<file path="src/rtl/write_full_ctrl_pkg.sv">
// Shared FIFO helpers: Gray/binary conversion and default sizing constants.
// Used by both the write-side full controller and the read-side empty controller.
// The conversion functions work on a wide zero-extended vector, so any pointer width up to PTR_MAX works.
package fifo_pkg;

  localparam int FIFO_DEPTH  = 8;
  localparam int SYNC_STAGES = 2;
  localparam int PTR_MAX     = 32;

  // Reflected binary Gray code of a zero-extended pointer.
  function automatic logic [PTR_MAX-1:0] bin2gray(input logic [PTR_MAX-1:0] b);
    return b ^ (b >> 1);
  endfunction

  // Prefix-XOR from the MSB down.
  // Zero upper bits leave the result of a narrower pointer unchanged.
  function automatic logic [PTR_MAX-1:0] gray2bin(input logic [PTR_MAX-1:0] g);
    logic [PTR_MAX-1:0] b;
    b[PTR_MAX-1] = g[PTR_MAX-1];
    for (int i = PTR_MAX - 2; i >= 0; i--) begin
      b[i] = b[i+1] ^ g[i];
    end
    return b;
  endfunction

endpackage

</file>
<file path="src/rtl/write_full_ctrl_if.sv">
// Bus between the write-pointer stage / read domain and the write-side full controller.
// Pointers are adr_width+1 bits; the MSB is the wrap bit.
// master drives pointers and requests; slave (the controller) returns status.
interface write_full_ctrl_if
  import fifo_pkg::*;
#(
  parameter int adr_width = $clog2(FIFO_DEPTH)
);

  logic [adr_width:0] write_adr;
  logic               wr_req;
  logic [adr_width:0] rd_ptr_gray;
  logic [adr_width:0] wr_ptr_gray;
  logic               FIFO_full;
  logic               almost_full;
  logic [adr_width:0] wr_level;
  logic               overflow_err;
  logic               ptr_err;

  modport master (
    output write_adr, wr_req, rd_ptr_gray,
    input  wr_ptr_gray, FIFO_full, almost_full, wr_level, overflow_err, ptr_err
  );

  modport slave (
    input  write_adr, wr_req, rd_ptr_gray,
    output wr_ptr_gray, FIFO_full, almost_full, wr_level, overflow_err, ptr_err
  );

endinterface

</file>
<file path="src/rtl/write_full_ctrl_ptr_sync.sv">
// Multi-flop synchronizer for a Gray pointer crossing clock domains.
// Latency: 'stages' clock edges from d_i to q_o.
// No backpressure; samples every edge.
module ptr_sync #(
  parameter int width  = 4,
  parameter int stages = 2
) (
  input  logic             clk_i,
  input  logic             reset_i,
  input  logic [width-1:0] d_i,
  output logic [width-1:0] q_o
);

  logic [width-1:0] sync_q [stages];

  // Shift the pointer one flop per edge; all stages clear on reset.
  always_ff @(posedge clk_i or posedge reset_i) begin
    if (reset_i) begin
      for (int i = 0; i < stages; i++) begin
        sync_q[i] <= '0;
      end
    end else begin
      sync_q[0] <= d_i;
      for (int i = 1; i < stages; i++) begin
        sync_q[i] <= sync_q[i-1];
      end
    end
  end

  assign q_o = sync_q[stages-1];

endmodule

</file>
<file path="src/rtl/write_full_ctrl.sv">
// Write-domain full/level controller of the async FIFO; exports the Gray write pointer.
// Latency: full/level are combinational on write_adr; reads show up after sync_stages edges.
// Full is pessimistic (never deasserts early); writes while full set sticky overflow_err.
module write_full_ctrl
  import fifo_pkg::*;
#(
  parameter int depth       = FIFO_DEPTH,
  parameter int adr_width   = $clog2(depth),
  parameter int sync_stages = SYNC_STAGES,
  parameter int af_level    = depth - 2
) (
  input  logic               clk_w,
  input  logic               reset,
  write_full_ctrl_if.slave   bus
);

  localparam int             PW     = adr_width + 1;
  localparam logic [PW-1:0]  AF_LVL = PW'(af_level);

  logic [PW-1:0] rd_gray_s;
  logic [PW-1:0] rd_bin_s;
  logic [PW-1:0] rd_gray_q;
  logic [PW-1:0] wr_ptr_gray_q;
  logic [PW-1:0] wr_ptr_gray_d;
  logic [PW-1:0] wr_level_w;
  logic          full_w;
  logic          multi_bit_w;
  logic          chk_en_q;
  logic          overflow_q;
  logic          overflow_d;
  logic          ptr_err_q;
  logic          ptr_err_d;

  ptr_sync #(
    .width  (PW),
    .stages (sync_stages)
  ) u_rd_sync (
    .clk_i   (clk_w),
    .reset_i (reset),
    .d_i     (bus.rd_ptr_gray),
    .q_o     (rd_gray_s)
  );

  // Decode the synchronized read pointer and derive level/full against the write pointer.
  always_comb begin
    rd_bin_s      = PW'(gray2bin(PTR_MAX'(rd_gray_s)));
    wr_level_w    = bus.write_adr - rd_bin_s;
    full_w        = (bus.write_adr[adr_width] != rd_bin_s[adr_width]) &&
                    (bus.write_adr[adr_width-1:0] == rd_bin_s[adr_width-1:0]);
    multi_bit_w   = ($countones(rd_gray_s ^ rd_gray_q) > 1);
    wr_ptr_gray_d = PW'(bin2gray(PTR_MAX'(bus.write_adr)));
    overflow_d    = overflow_q | (bus.wr_req & full_w);
    ptr_err_d     = ptr_err_q | (chk_en_q & multi_bit_w);
  end

  // Registered Gray write pointer, previous read Gray pointer and sticky error flags.
  always_ff @(posedge clk_w or posedge reset) begin
    if (reset) begin
      wr_ptr_gray_q <= '0;
      rd_gray_q     <= '0;
      chk_en_q      <= 1'b0;
      overflow_q    <= 1'b0;
      ptr_err_q     <= 1'b0;
    end else begin
      wr_ptr_gray_q <= wr_ptr_gray_d;
      rd_gray_q     <= rd_gray_s;
      chk_en_q      <= 1'b1;
      overflow_q    <= overflow_d;
      ptr_err_q     <= ptr_err_d;
    end
  end

  // write_adr belongs to a neighbouring block whose reset may be skewed from ours,
  // so status derived from it is forced to zero while reset is held.
  assign bus.FIFO_full    = full_w & ~reset;
  assign bus.wr_level     = reset ? '0 : wr_level_w;
  assign bus.almost_full  = (wr_level_w >= AF_LVL) & ~reset;
  assign bus.wr_ptr_gray  = wr_ptr_gray_q;
  assign bus.overflow_err = overflow_q;
  assign bus.ptr_err      = ptr_err_q;

endmodule

</file>
<file path="src/flat_wrapper.sv">
// flat-port wrapper written by rule: the top's interface ports become plain ports
module write_full_ctrl_flat import fifo_pkg::*;
#(
  parameter int depth       = FIFO_DEPTH,
  parameter int adr_width   = $clog2(depth),
  parameter int sync_stages = SYNC_STAGES,
  parameter int af_level    = depth - 2
)
  (clk_w, reset, bus_write_adr, bus_wr_req, bus_rd_ptr_gray, bus_wr_ptr_gray, bus_FIFO_full, bus_almost_full, bus_wr_level, bus_overflow_err, bus_ptr_err);
  write_full_ctrl_if #(.adr_width(adr_width)) bus_i ();
  input  logic clk_w;
  input  logic reset;
  input wire logic [$bits(bus_i.write_adr)-1:0] bus_write_adr;
  input wire logic [$bits(bus_i.wr_req)-1:0] bus_wr_req;
  input wire logic [$bits(bus_i.rd_ptr_gray)-1:0] bus_rd_ptr_gray;
  output wire logic [$bits(bus_i.wr_ptr_gray)-1:0] bus_wr_ptr_gray;
  output wire logic [$bits(bus_i.FIFO_full)-1:0] bus_FIFO_full;
  output wire logic [$bits(bus_i.almost_full)-1:0] bus_almost_full;
  output wire logic [$bits(bus_i.wr_level)-1:0] bus_wr_level;
  output wire logic [$bits(bus_i.overflow_err)-1:0] bus_overflow_err;
  output wire logic [$bits(bus_i.ptr_err)-1:0] bus_ptr_err;
  assign bus_i.write_adr = bus_write_adr;
  assign bus_i.wr_req = bus_wr_req;
  assign bus_i.rd_ptr_gray = bus_rd_ptr_gray;
  assign bus_wr_ptr_gray = bus_i.wr_ptr_gray;
  assign bus_FIFO_full = bus_i.FIFO_full;
  assign bus_almost_full = bus_i.almost_full;
  assign bus_wr_level = bus_i.wr_level;
  assign bus_overflow_err = bus_i.overflow_err;
  assign bus_ptr_err = bus_i.ptr_err;
  write_full_ctrl #(.depth(depth), .adr_width(adr_width), .sync_stages(sync_stages), .af_level(af_level)) u_core (.clk_w(clk_w), .reset(reset), .bus(bus_i));
endmodule
</file>
<file path="config.mk">
export PLATFORM = ihp-sg13g2
export DESIGN_NAME = write_full_ctrl_flat
export DESIGN_NICKNAME = d
export VERILOG_FILES = /design/src/rtl/write_full_ctrl_pkg.sv /design/src/rtl/write_full_ctrl_if.sv /design/src/rtl/write_full_ctrl_ptr_sync.sv /design/src/rtl/write_full_ctrl.sv /design/src/flat_wrapper.sv
export SDC_FILE = /design/constraint.sdc
export NUM_CORES = 1
export LEC_CHECK = 0
export BUFFER_PORTS_ARGS = -buffer_cell sg13g2_buf_2
export CAP_MARGIN = 5
export CORE_MARGIN = 30
export CORE_UTILIZATION = 30
export CTS_BUF_LIST = sg13g2_buf_16
export DETAILED_ROUTE_END_ITERATION = 16
export PLACE_DENSITY = 0.5
export SLEW_MARGIN = 25
export SYNTH_ARGS = -nofsm -noshare
export SYNTH_HDL_FRONTEND = slang
export SYNTH_HIERARCHICAL = 1
export SYNTH_SLANG_ARGS = --single-unit
</file>
<file path="constraint.sdc">
create_clock -name clk_w -period 1.6 [get_ports clk_w]
set_clock_uncertainty 0.2 [all_clocks]
set_input_delay 0.4 -clock clk_w [delete_from_list [all_inputs] [get_ports clk_w]]
set_output_delay 0.4 -clock clk_w [all_outputs]
set_load 0.01 [all_outputs]
</file>
# Word-level counts from Yosys, hierarchy flattened
# Index checks and enable logic that the tools add are counted.
# totals
regBits	19
latch_bits	0
ram_bits	0
mem_bits_ro	0
input_bits	11
out_inout_bits	12
memories	0
# op_classes
addsub	4
mul	0
div_mod_pow	0
n_lt_le_gt_ge	2
n_eq_ne	2
shifts	0
n_mux	1
bitwise_logic	12
reduce_logical	1
# ops
cell	count
$add A32 B32 Y32	1
$gt A32 B2 Y1 const B	1
$add A1 B1 Y2	2
$and A1 B1 Y1	4
$ge A4 B3 Y1 const B	1
$mux W4	1
$sub A4 B4 Y4	1
$xor A4 B3 Y4	1
$xor A4 B4 Y4	1
$eq A3 B3 Y1	1
$xor A1 B1 Y1	3
$or A1 B1 Y1	2
$logic_and A1 B1 Y1	1
$ne A1 B1 Y1	1
$not A1 Y1	1

# Logic depth before layout (Yosys ltp)
# Gate-level depths: netlist (run 1).
# depth
word_depth	7
ltp_mapped	7
depth_no_buf	6

# Modules after synthesis
# Netlist (run 1), hierarchy kept.
# by_module_without_submodules
module	instances	cells_each	area_each_um2	seq_area_each_um2
write_full_ctrl	1	73	1175.6	538.9
ptr_sync	1	13	428.2	391.9

# Worst setup path before layout (run 1)
# OpenSTA, ideal clock, no wires.
# synth_timing
kind	input -> output
from	input bus_write_adr[2]
to	output bus_almost_full
arrival_time_ns	1.030
t_required_ns	1.000
slack_ns	-0.030
cell_stages	7
path_buffers	1
path_cell_list	buf_4 nand2b_1 o21ai_1 a21oi_1 o21ai_1 mux2_1 o21ai_1
# synth_between
elab_chain_cells	3
# synth_lines
element	line_no	rtl
from (decl)	flat_wrapper.sv:13	input wire logic [$bits(bus_i.write_adr)-1:0] bus_write_adr;
$sub A4 B4 Y4	write_full_ctrl.sv:47	wr_level_w = bus.write_adr - rd_bin_s;
$ge A4 B3 Y1	write_full_ctrl.sv:77	assign bus.almost_full = (wr_level_w >= AF_LVL) & ~reset;
$and A1 B1 Y1	write_full_ctrl.sv:77	
to (decl)	flat_wrapper.sv:18	output wire logic [$bits(bus_i.almost_full)-1:0] bus_almost_full;
# Every way passes these cells.

# Final worst setup path (run 1)
# layout_timing
from	register u_core.u_rd_sync.sync_q (netlist bit u_core/u_rd_sync/q_o[2])
to	output bus_almost_full
# layout_between
elab_chain_cells	6
# layout_lines
element	line_no	rtl
from (decl)	write_full_ctrl_ptr_sync.sv:14	logic [width-1:0] sync_q [stages];
from (signal, indexed assignment)	write_full_ctrl_ptr_sync.sv:25	sync_q[i] <= sync_q[i-1];
$xor A1 B1 Y1 (*)	write_full_ctrl_pkg.sv:21	b[i] = b[i+1] ^ g[i];
$xor A1 B1 Y1 (2 in a row)	write_full_ctrl_pkg.sv:21	
$sub A4 B4 Y4 (*)	write_full_ctrl.sv:47	
$ge A4 B3 Y1 (*)	write_full_ctrl.sv:77	
$and A1 B1 Y1 (*)	write_full_ctrl.sv:77	
# Mark *: on every way between the ends. The rest lies on a longest branch, timed or not.

==> results of run 1 <==
==> power by group <==
group	internal, W	total [W]	switching (W)
Combinational	0.0000776	0.000149	0.0000713
Sequential	0.000650	0.000656	0.00000620
Clock	0.000456	0.000603	0.000147
==> layer usage <==
metal   up-vias  global-route usage  wire [um]
Metal5        -                   0          0
Metal4        0                   0         25
Metal3       10              0.0379       1210
Metal2      268              0.0633       1720
Metal1      408                   -          -
==> registers in the layout (all words and copies together) (netlist names) <==
signal,cells
u_core/u_rd_sync/sync_q,4
u_core/bus.wr_ptr_gray,4
u_core/bus.overflow_err,1
u_core/bus.ptr_err,1
u_core/chk_en_q,1
u_core/u_rd_sync/q_o,4
u_core/rd_gray_q,4
==> cells by family after synthesis <==
| group | Yosys count | synth area share |
|---|---|---|
| flops | 19 | 0.580 |
| other cells | 1 | 0.00453 |
| mux | 1 | 0.0113 |
| compound gates | 14 | 0.0904 |
| simple gates | 22 | 0.107 |
| buf+inv | 14 | 0.0701 |
| xor+xnor | 15 | 0.136 |
==> worst paths after layout <==
check,end,slack [ps],cells after the start
setup / recovery,bus_almost_full,-150,8
hold / removal,u_core/bus.overflow_err,80,2
setup reg to reg,u_core/bus.overflow_err,-70,14
hold reg to reg,u_core/bus.overflow_err,80,2
max in group asynchronous,u_core/bus.wr_ptr_gray[2],590,3
min in group asynchronous,u_core/u_rd_sync/q_o[3],370,2
==> repair_timing <==
| action | in CTS | in global routing |
|---|---|---|
| setup buffers | 10 | 5 |
| hold endpoints to repair | 4 | 0 |
| pin swaps | 14 | 7 |
| setup endpoints to repair | 6 | 7 |
| hold buffers | 4 | 0 |
| resized for setup | 3 | 6 |
==> cell usage after synthesis <==
cell / number
tiehi: 1
mux2_1: 1
o21ai_1: 7
a21oi_1: 1
xor2_1: 10
nor2b_1: 1
dfrbpq_1: 19
nand2b_1: 2
and2_1: 1
a221oi_1: 1
a21oi_2: 1
a22oi_1: 4
buf_1: 4
xnor2_1: 5
nand2_1: 7
nor2_1: 8
buf_4: 1
or2_1: 1
inv_2: 1
inv_1: 7
nand3_1: 2
buf_8: 1
==> worst max-delay path: cells and delay by family, from the launching register on <==
kind                   cells  cell delay (ps)
flip-flops                 1              190
AO/OA/AOI/OAI              3              210
XOR/XNOR                   1              170
multiplexers               1              190
AND/OR/NAND/NOR            1               40
buffers and inverters      2              210
==> layout make-up <==
type / instances / area, um2
sequential: 19 / 934
tie: 1 / 7.26
inverter: 8 / 45.4
timing repair buffer: 61 / 541
multi-input combinational: 52 / 561
fill: 324 / 2880
clock buffer: 5 / 227
clock inverter: 1 / 5.44
==> per-stage QoR <==
stage               utilization  instance area, um2  setup TNS, ps  power [W]
floorplan                     -                1630          -24.0   0.000736
global placement          0.363                1890           -457   0.000785
detailed placement        0.363                1890           -518   0.000787
CTS                       0.434                2260           -879    0.00141
global route              0.446                2320          -1370    0.00145
finish                    0.446                2320           -733    0.00141
==> flow_summary.json, run 1 <==
{
  "period_share": 1.09,
  "grt_pass1_vias": 720,
  "post-place-ws_ps": -138,
  "crit_path_start": "u_core/u_rd_sync/q_o[2]",
  "relSlewSlack": 0.920,
  "fp-row-count": 19,
  "core_um2": 5210,
  "area_growth_pct": 44.7,
  "place_hpwl_um": 2250,
  "crit_top_cell": "o21ai_1",
  "rsz0062_at_grt": "yes",
  "yosys.area.top_type": "dfrbpq_1",
  "grt_pass1_wl_um": 4530,
  "setup_violations": 7,
  "htreeDepth": 2,
  "gp_congestion": 0.503,
  "syn_area_per_cell_um2": 18.7,
  "post_drt_wl_per_cell_um": 20.1,
  "hold_violations": 0,
  "layout_common_cells": "31 x buf_1, 25 x buf_2, 17 x dfrbpq_1",
  "critical_path_class": "flip-flop to primary output",
  "fin_cells": 147,
  "startpoint_type": "flip-flop",
  "synth_seq_cells": 19,
  "cp_max_fo": 4,
  "grt_overflow": 0,
  "synthesis.nets": 97,
  "worst_pin_slew_ps": 201,
  "fin_crit_ps": 1750,
  "cp_slowest_cell": "dfrbpq_2",
  "cts_buffers": 5,
  "final_antenna_net_count": 0,
  "grtUsageTotal": 0.0246,
  "netlist_top_cells_area": "dfrbpq_1 58%, xor2_1 9.1%, xnor2_1 4.5%",
  "dp_cells": 123,
  "powerDensity_nw_per_um2": 607,
  "cts_tree": "done",
  "drtIter0Drc": 18,
  "synth.top_cell.area_share": 0.580,
  "crit_required_ps": 1000,
  "die_w_um": 133,
  "clock-sinks": 19,
  "num_antenna_cells": 0,
  "endpoint_kind": "primary output",
  "final_common_cell": "buf_1",
  "antenna_found_initial": 0,
  "holdWs_ps": 82.7,
  "hold_class": "flip-flop to flip-flop",
  "die_h_um": 133,
  "ir_worst_vdd_uv": 4130,
  "synth_warnings": 5,
  "path_clk_slew_ps": 20,
  "drt-total-wl_um": 2950,
  "nets": 159,
  "drive_above_1_share": 0.252,
  "clock-root-buffer": "buf_16",
  "slew_viol_final": 0,
  "io_pins": 23,
  "violations": "negative setup slack",
  "syn_inst": 86,
  "grt_max_degree": 9,
  "p_leak_nw": 196,
  "vias_per_cell": 4.67,
  "cap_violations": 0,
  "drc_errors": 0,
  "clock_path_buffers": 2,
  "arrival_ps": 1150,
  "die-area_um2": 17700,
  "min_from": "u_core/bus.overflow_err",
  "finalWorstSetupSlack_ps": -147,
  "clk_latency_ps": 130,
  "yosysUniqueCellTypes": 22,
  "initial_utilization": 0.308,
  "crit_chain": "xnor2_1 > buf_1 > nand2_1 > a21oi_1 > o21ai_1 > mux2_1 > o21ai_1 > buf_2",
  "syn_area_um2": 1600,
  "taps": 0,
  "fanout_violations": 0,
  "vias": 686,
  "outcome": "complete, but fails checks",
  "numPortBuffers": 22,
  "reg2reg_from": "u_core/u_rd_sync/q_o[2]",
  "seq_area_frac_synth": 0.580,
  "critPathMaxStageDelay_ps": 190,
  "fmax_mhz": 572,
  "drtPass1Iterations": 4
}
Power figures use the tool's default switching activity.
==> run 2, diff against run 1 <==
Settings changed: REMOVE_ABC_BUFFERS set to 1, SKIP_CTS_REPAIR_TIMING set to 1, SKIP_LAST_GASP set to 1.
==> run 2 against run 1 <==
Net effect: the run still ends with negative setup slack unresolved; sequential power about the same; first-iteration DRC count shrank 56%; critical path depth is the same; hold slack worse by 4.8 ps; routed wire length is 1.6% lower; non-clock buffer count decreased by 8; power fell by 0.11%; sequential cell count is the same; register-to-register slack better by 350 ps; via count rose by 2.2%; largest cell class unchanged; highest routed layer is now Metal3.
==> flow_summary.json, run 2 (synthesized netlist as in run 1, its figures left out) <==
{
  "ir_worst_vdd_uv": 4410,
  "num_antenna_cells": 0,
  "min_from": "u_core/bus.overflow_err",
  "startpoint_type": "input port",
  "path_clk_slew_ps": 20,
  "taps": 0,
  "crit_top_cell": "o21ai_1",
  "initial_utilization": 0.308,
  "r2r_cells": 9,
  "cts_buffers": 5,
  "seqPwrFrac": 0.466,
  "dp_cells": 123,
  "final_antenna_net_count": 0,
  "htreeDepth": 2,
  "p_clk_frac": 0.431,
  "area_growth_pct": 41.6,
  "gp_congestion": 0.506,
  "rsz0062_at_grt": "yes",
  "reg2reg_to": "u_core/bus.overflow_err",
  "p_leak_nw": 202,
  "io_pins": 23,
  "crit_chain": "buf_2 > nand2b_1 > o21ai_1 > a21oi_1 > o21ai_1 > mux2_1 > o21ai_1 > buf_2",
  "regToRegSetupSlack_ps": 280,
  "numPortBuffers": 22,
  "clk_latency_ps": 130,
  "post-place-ws_ps": -164,
  "grt_max_degree": 9,
  "setup_violations": 6,
  "hold_violations": 0,
  "fin_crit_ps": 1770,
  "grt_pass1_vias": 720,
  "drt-total-wl_um": 2900,
  "endpoint_kind": "primary output",
  "grt_pass1_wl_um": 4330,
  "cap_violations": 0,
  "relSlewSlack": 0.931,
  "fin_cells": 139,
  "slew_viol_final": 0,
  "fanout_violations": 0,
  "cp_slowest_cell": "mux2_1",
  "clock-sinks": 19,
  "p_sw_frac": 0.160,
  "drive_above_1_share": 0.259,
  "cp_max_fo": 2,
  "setup_tns_ps": -651,
  "drc_errors": 0,
  "vias_per_cell": 5.04,
  "nets": 151,
  "hold_class": "flip-flop to flip-flop",
  "whs_path_depth": 2,
  "place_hpwl_um": 2280,
  "clock_path_buffers": 2,
  "fp-row-count": 19,
  "fmax_mhz": 566,
  "clock-root-buffer": "buf_16",
  "final_util": 0.436,
  "antenna_found_initial": 0,
  "final_common_cell": "buf_2",
  "core_um2": 5210,
  "finalPower_w": 0.00141,
  "drtPass1Iterations": 2,
  "reg2reg_from": "u_core/u_rd_sync/q_o[3]",
  "p_sw_w": 0.000225,
  "die-area_um2": 17700,
  "die_w_um": 133,
  "arrival_ps": 1170,
  "die_h_um": 133,
  "cts_tree": "done",
  "vias": 701,
  "violations": "negative setup slack",
  "post_drt_wl_per_cell_um": 20.9,
  "period_share": 1.10,
  "grt_overflow": 0,
  "worst_pin_slew_ps": 172,
  "finalWorstSetupSlack_ps": -167,
  "critical_path_class": "input port to primary output",
  "outcome": "complete, but fails checks",
  "hold_end": "u_core/bus.overflow_err",
  "grtUsageTotal": 0.0238,
  "powerDensity_nw_per_um2": 619,
  "drtIter0Drc": 8,
  "crit_required_ps": 1000,
  "layout_common_cells": "24 x buf_2, 23 x buf_1, 17 x dfrbpq_1",
  "critPathMaxStageDelay_ps": 200,
  "power.share.combinational": 0.103,
  "intPower_w": 0.00118
}
-- run 2: changes by cell type in the layout (fill, tap and decap cells not counted) --
| cell | before | now |
|---|---|---|
| inv_2 | 1 | 2 |
| nor2_1 | 7 | 8 |
| buf_2 | 25 | 24 |
| buf_1 | 31 | 23 |
| nor2_2 | 1 | 0 |
| nand2_1 | 6 | 7 |
| nand2_2 | 1 | 0 |
| inv_1 | 8 | 7 |
| buf_8 | 1 | 2 |
-- run 2: area by class of cell --
type / count / area [um2]
Multi-Input combinational cell: 52 / 553
Tie cell: 1 / 7.26
Sequential cell: 19 / 934
Clock inverter: 1 / 5.44
Clock buffer: 5 / 227
Fill cell: 306 / 2930
Timing Repair Buffer: 53 / 497
Inverter: 8 / 47.2
-- run 2: power by group through the flow --
| stage | Sequential (W) | Combinational [W] | Clock, W |
|---|---|---|---|
| detailed placement | 0.000658 | 0.000129 | 0 |
| CTS | 0.000655 | 0.000129 | 0.000615 |
| global placement | 0.000658 | 0.000127 | 0 |
| global route | 0.000657 | 0.000159 | 0.000634 |
| floorplan | 0.000660 | 0.0000648 | 0 |
| finish | 0.000656 | 0.000144 | 0.000606 |
-- run 2: per-layer routing --
| metal | track usage | part of all wire | vias up | wire [um] |
|---|---|---|---|---|
| Metal2 | 0.0526 | 0.55 | 309 | 1600 |
| Metal1 | - | - | 392 | - |
| Metal3 | 0.0435 | 0.45 | 0 | 1300 |
| Metal4 | 0 | 0 | 0 | 0 |
| Metal5 | 0 | 0 | - | 0 |
-- run 2: critical path, delay by kind of cell --
kind / cells / cell delay, ps
compound gates: 4 / 310
mux: 1 / 200
buf+inv: 2 / 160
simple gates: 1 / 90
-- run 2: per-stage QoR --
stage	hold slack, ps	instance area (um2)
global placement	-15.6	1890
global route	86.3	2270
detailed placement	-15.8	1890
finish	77.9	2270
floorplan	-16.4	1540
CTS	-11.7	2120
-- run 2: how the worst max path moves through the flow --
stage | start | endpoint | cells past startpoint | slack [ps]
finish | bus_write_adr[2] | bus_almost_full | 8 | -170
global route | u_core/u_rd_sync/q_o[3] | bus_almost_full | 7 | -280
CTS | u_core/u_rd_sync/q_o[2] | bus_almost_full | 7 | -210
detailed placement | bus_write_adr[2] | bus_almost_full | 8 | -160
global placement | bus_write_adr[2] | bus_almost_full | 8 | -110
floorplan | bus_write_adr[2] | bus_almost_full | 6 | 60
==> run 3, diff against run 2 <==
Settings changed: REMOVE_ABC_BUFFERS 1 to unset, SKIP_CTS_REPAIR_TIMING 1 to unset.
==> run 3 against run 2 <==
Net effect: the flow still finishes with violations (negative setup slack); sequential power hardly changed; global-route usage is 0.062 points higher; combinational power is 3% higher; sequential share of layout area is 0.81 points lower; cell count is 5.8% higher; clock power hardly changed; power hardly changed; cell area is 2.0% higher; via count is 3.1% lower; non-clock buffer count is 8 higher; maximum frequency is 1.2% higher; highest routed layer is now Metal4.
==> flow_summary.json, run 3 (synthesized netlist as in run 1, its figures left out) <==
{
  "cap_violations": 0,
  "whs_path_depth": 2,
  "cp_top_family": "buffers and inverters",
  "initial_utilization": 0.308,
  "rsz0062_at_grt": "yes",
  "taps": 0,
  "drt-total-wl_um": 2950,
  "drtIter0Drc": 22,
  "core_um2": 5210,
  "die_h_um": 133,
  "vias": 679,
  "setup_violations": 7,
  "dp_cells": 123,
  "grt_max_degree": 9,
  "fin_cells": 147,
  "setup_tns_ps": -745,
  "cp_num_cells": 8,
  "critPathMaxStageDelay_ps": 190,
  "area_growth_pct": 44.5,
  "clock-sinks": 19,
  "fillers": 325,
  "final_util": 0.445,
  "gp_congestion": 0.503,
  "grtUsageTotal": 0.0245,
  "period_share": 1.09,
  "crit_chain": "xnor2_1 > buf_1 > nand2_1 > a21oi_1 > o21ai_1 > mux2_1 > o21ai_1 > buf_2",
  "p_leak_nw": 196,
  "fp-row-count": 19,
  "holdWs_ps": 82.5,
  "layout_common_cells": "31 x buf_1, 25 x buf_2, 17 x dfrbpq_1",
  "slew_viol_final": 0,
  "grt_overflow": 0,
  "cp_max_fo": 4,
  "crit_required_ps": 1000,
  "nets": 159,
  "fanout_violations": 0,
  "ir_worst_vdd_uv": 4130,
  "grt_pass1_vias": 712,
  "clock_path_buffers": 2,
  "final_common_cell": "buf_1",
  "outcome": "complete, but fails checks",
  "vias_per_cell": 4.62,
  "num_antenna_cells": 0,
  "drive_above_1_share": 0.245,
  "die_w_um": 133,
  "hold_violations": 0,
  "numPortBuffers": 22,
  "drtPass1Iterations": 4,
  "final_antenna_net_count": 0,
  "path_clk_slew_ps": 20,
  "r2r_cells": 14,
  "die-area_um2": 17700,
  "antenna_found_initial": 0,
  "grt_pass1_wl_um": 4500,
  "powerDensity_nw_per_um2": 607,
  "drc_errors": 0,
  "worst_pin_slew_ps": 199,
  "htreeDepth": 2,
  "cp_slowest_cell": "dfrbpq_2",
  "fmax_mhz": 573,
  "post_drt_wl_per_cell_um": 20.1,
  "critPathBufInv": 2,
  "cts_tree": "done",
  "startpoint_type": "flip-flop",
  "fin_crit_ps": 1750,
  "endpoint_kind": "primary output",
  "crit_top_cell": "o21ai_1",
  "finalWorstSetupSlack_ps": -147,
  "io_pins": 23,
  "relSlewSlack": 0.921,
  "critical_path_class": "flip-flop to primary output",
  "place_hpwl_um": 2250,
  "arrival_ps": 1150,
  "violations": "negative setup slack",
  "clock-root-buffer": "buf_16",
  "hold_class": "flip-flop to flip-flop",
  "cts_buffers": 5,
  "clk_latency_ps": 130
}
## run 3: changes by cell type in the layout (fill, tap and decap cells not counted), sizes merged
cell	delta
buf	+8
## run 3: through the flow
stage               power [W]  setup slack [ps]  instance area (um2)
finish                0.00141              -147                 2320
global route          0.00145              -243                 2320
CTS                   0.00141              -178                 2260
detailed placement   0.000787              -138                 1890
global placement     0.000785              -114                 1890
floorplan            0.000736             -18.0                 1630
## run 3: area by class of cell
| cell class | instances | area (um2) | share of cell area |
|---|---|---|---|
| sequential | 19 | 934 | 0.403 |
| multi-input combinational | 52 | 557 | 0.240 |
| timing repair buffer | 61 | 541 | 0.233 |
| clock buffer | 5 | 227 | 0.0979 |
| inverter | 8 | 45.4 | 0.0196 |
| tie | 1 | 7.26 | 0.00313 |
| clock inverter | 1 | 5.44 | 0.00235 |
## run 3: report_power, final
| group | internal, W | switching, W | total (W) |
|---|---|---|---|
| sequential | 0.000650 | 0.00000620 | 0.000656 |
| combinational | 0.0000773 | 0.0000710 | 0.000148 |
| clock | 0.000456 | 0.000147 | 0.000603 |
## run 3: routing by layer
| metal | global-route usage | share of wire | up-vias | wire length [um] |
|---|---|---|---|---|
| Metal3 | 0.0375 | 0.41 | 8 | 1210 |
| Metal2 | 0.0633 | 0.58 | 263 | 1720 |
| Metal5 | 0 | 0 | - | 0 |
| Metal1 | - | - | 408 | - |
| Metal4 | 0 | 0.0061 | 0 | 18 |
## run 3: timing repair
action,4_1_cts,5_1_grt
gates cloned,0,0
hold endpoints to repair,4,0
hold buffers,4,0
endpoints found under the setup margin,6,7
setup buffers,10,5
pin swaps,13,7
resized for setup,3,5
## run 3: final timing paths
kind                                    startpoint                        end  slack (ps)
setup / recovery           u_core/u_rd_sync/q_o[2]            bus_almost_full        -150
hold / removal             u_core/bus.overflow_err    u_core/bus.overflow_err          80
setup reg to reg           u_core/u_rd_sync/q_o[2]    u_core/bus.overflow_err         -80
hold reg to reg            u_core/bus.overflow_err    u_core/bus.overflow_err          80
max in group asynchronous                    reset  u_core/bus.wr_ptr_gray[2]         600
min in group asynchronous                    reset    u_core/u_rd_sync/q_o[3]         370
## run 3: worst reg2reg max path: cells and delay by family, from the launching register on
kind / cells / stage delay [ps]
flops: 1 / 190
compound gates: 3 / 270
xor+xnor: 1 / 190
buf+inv: 9 / 660
simple gates: 1 / 50
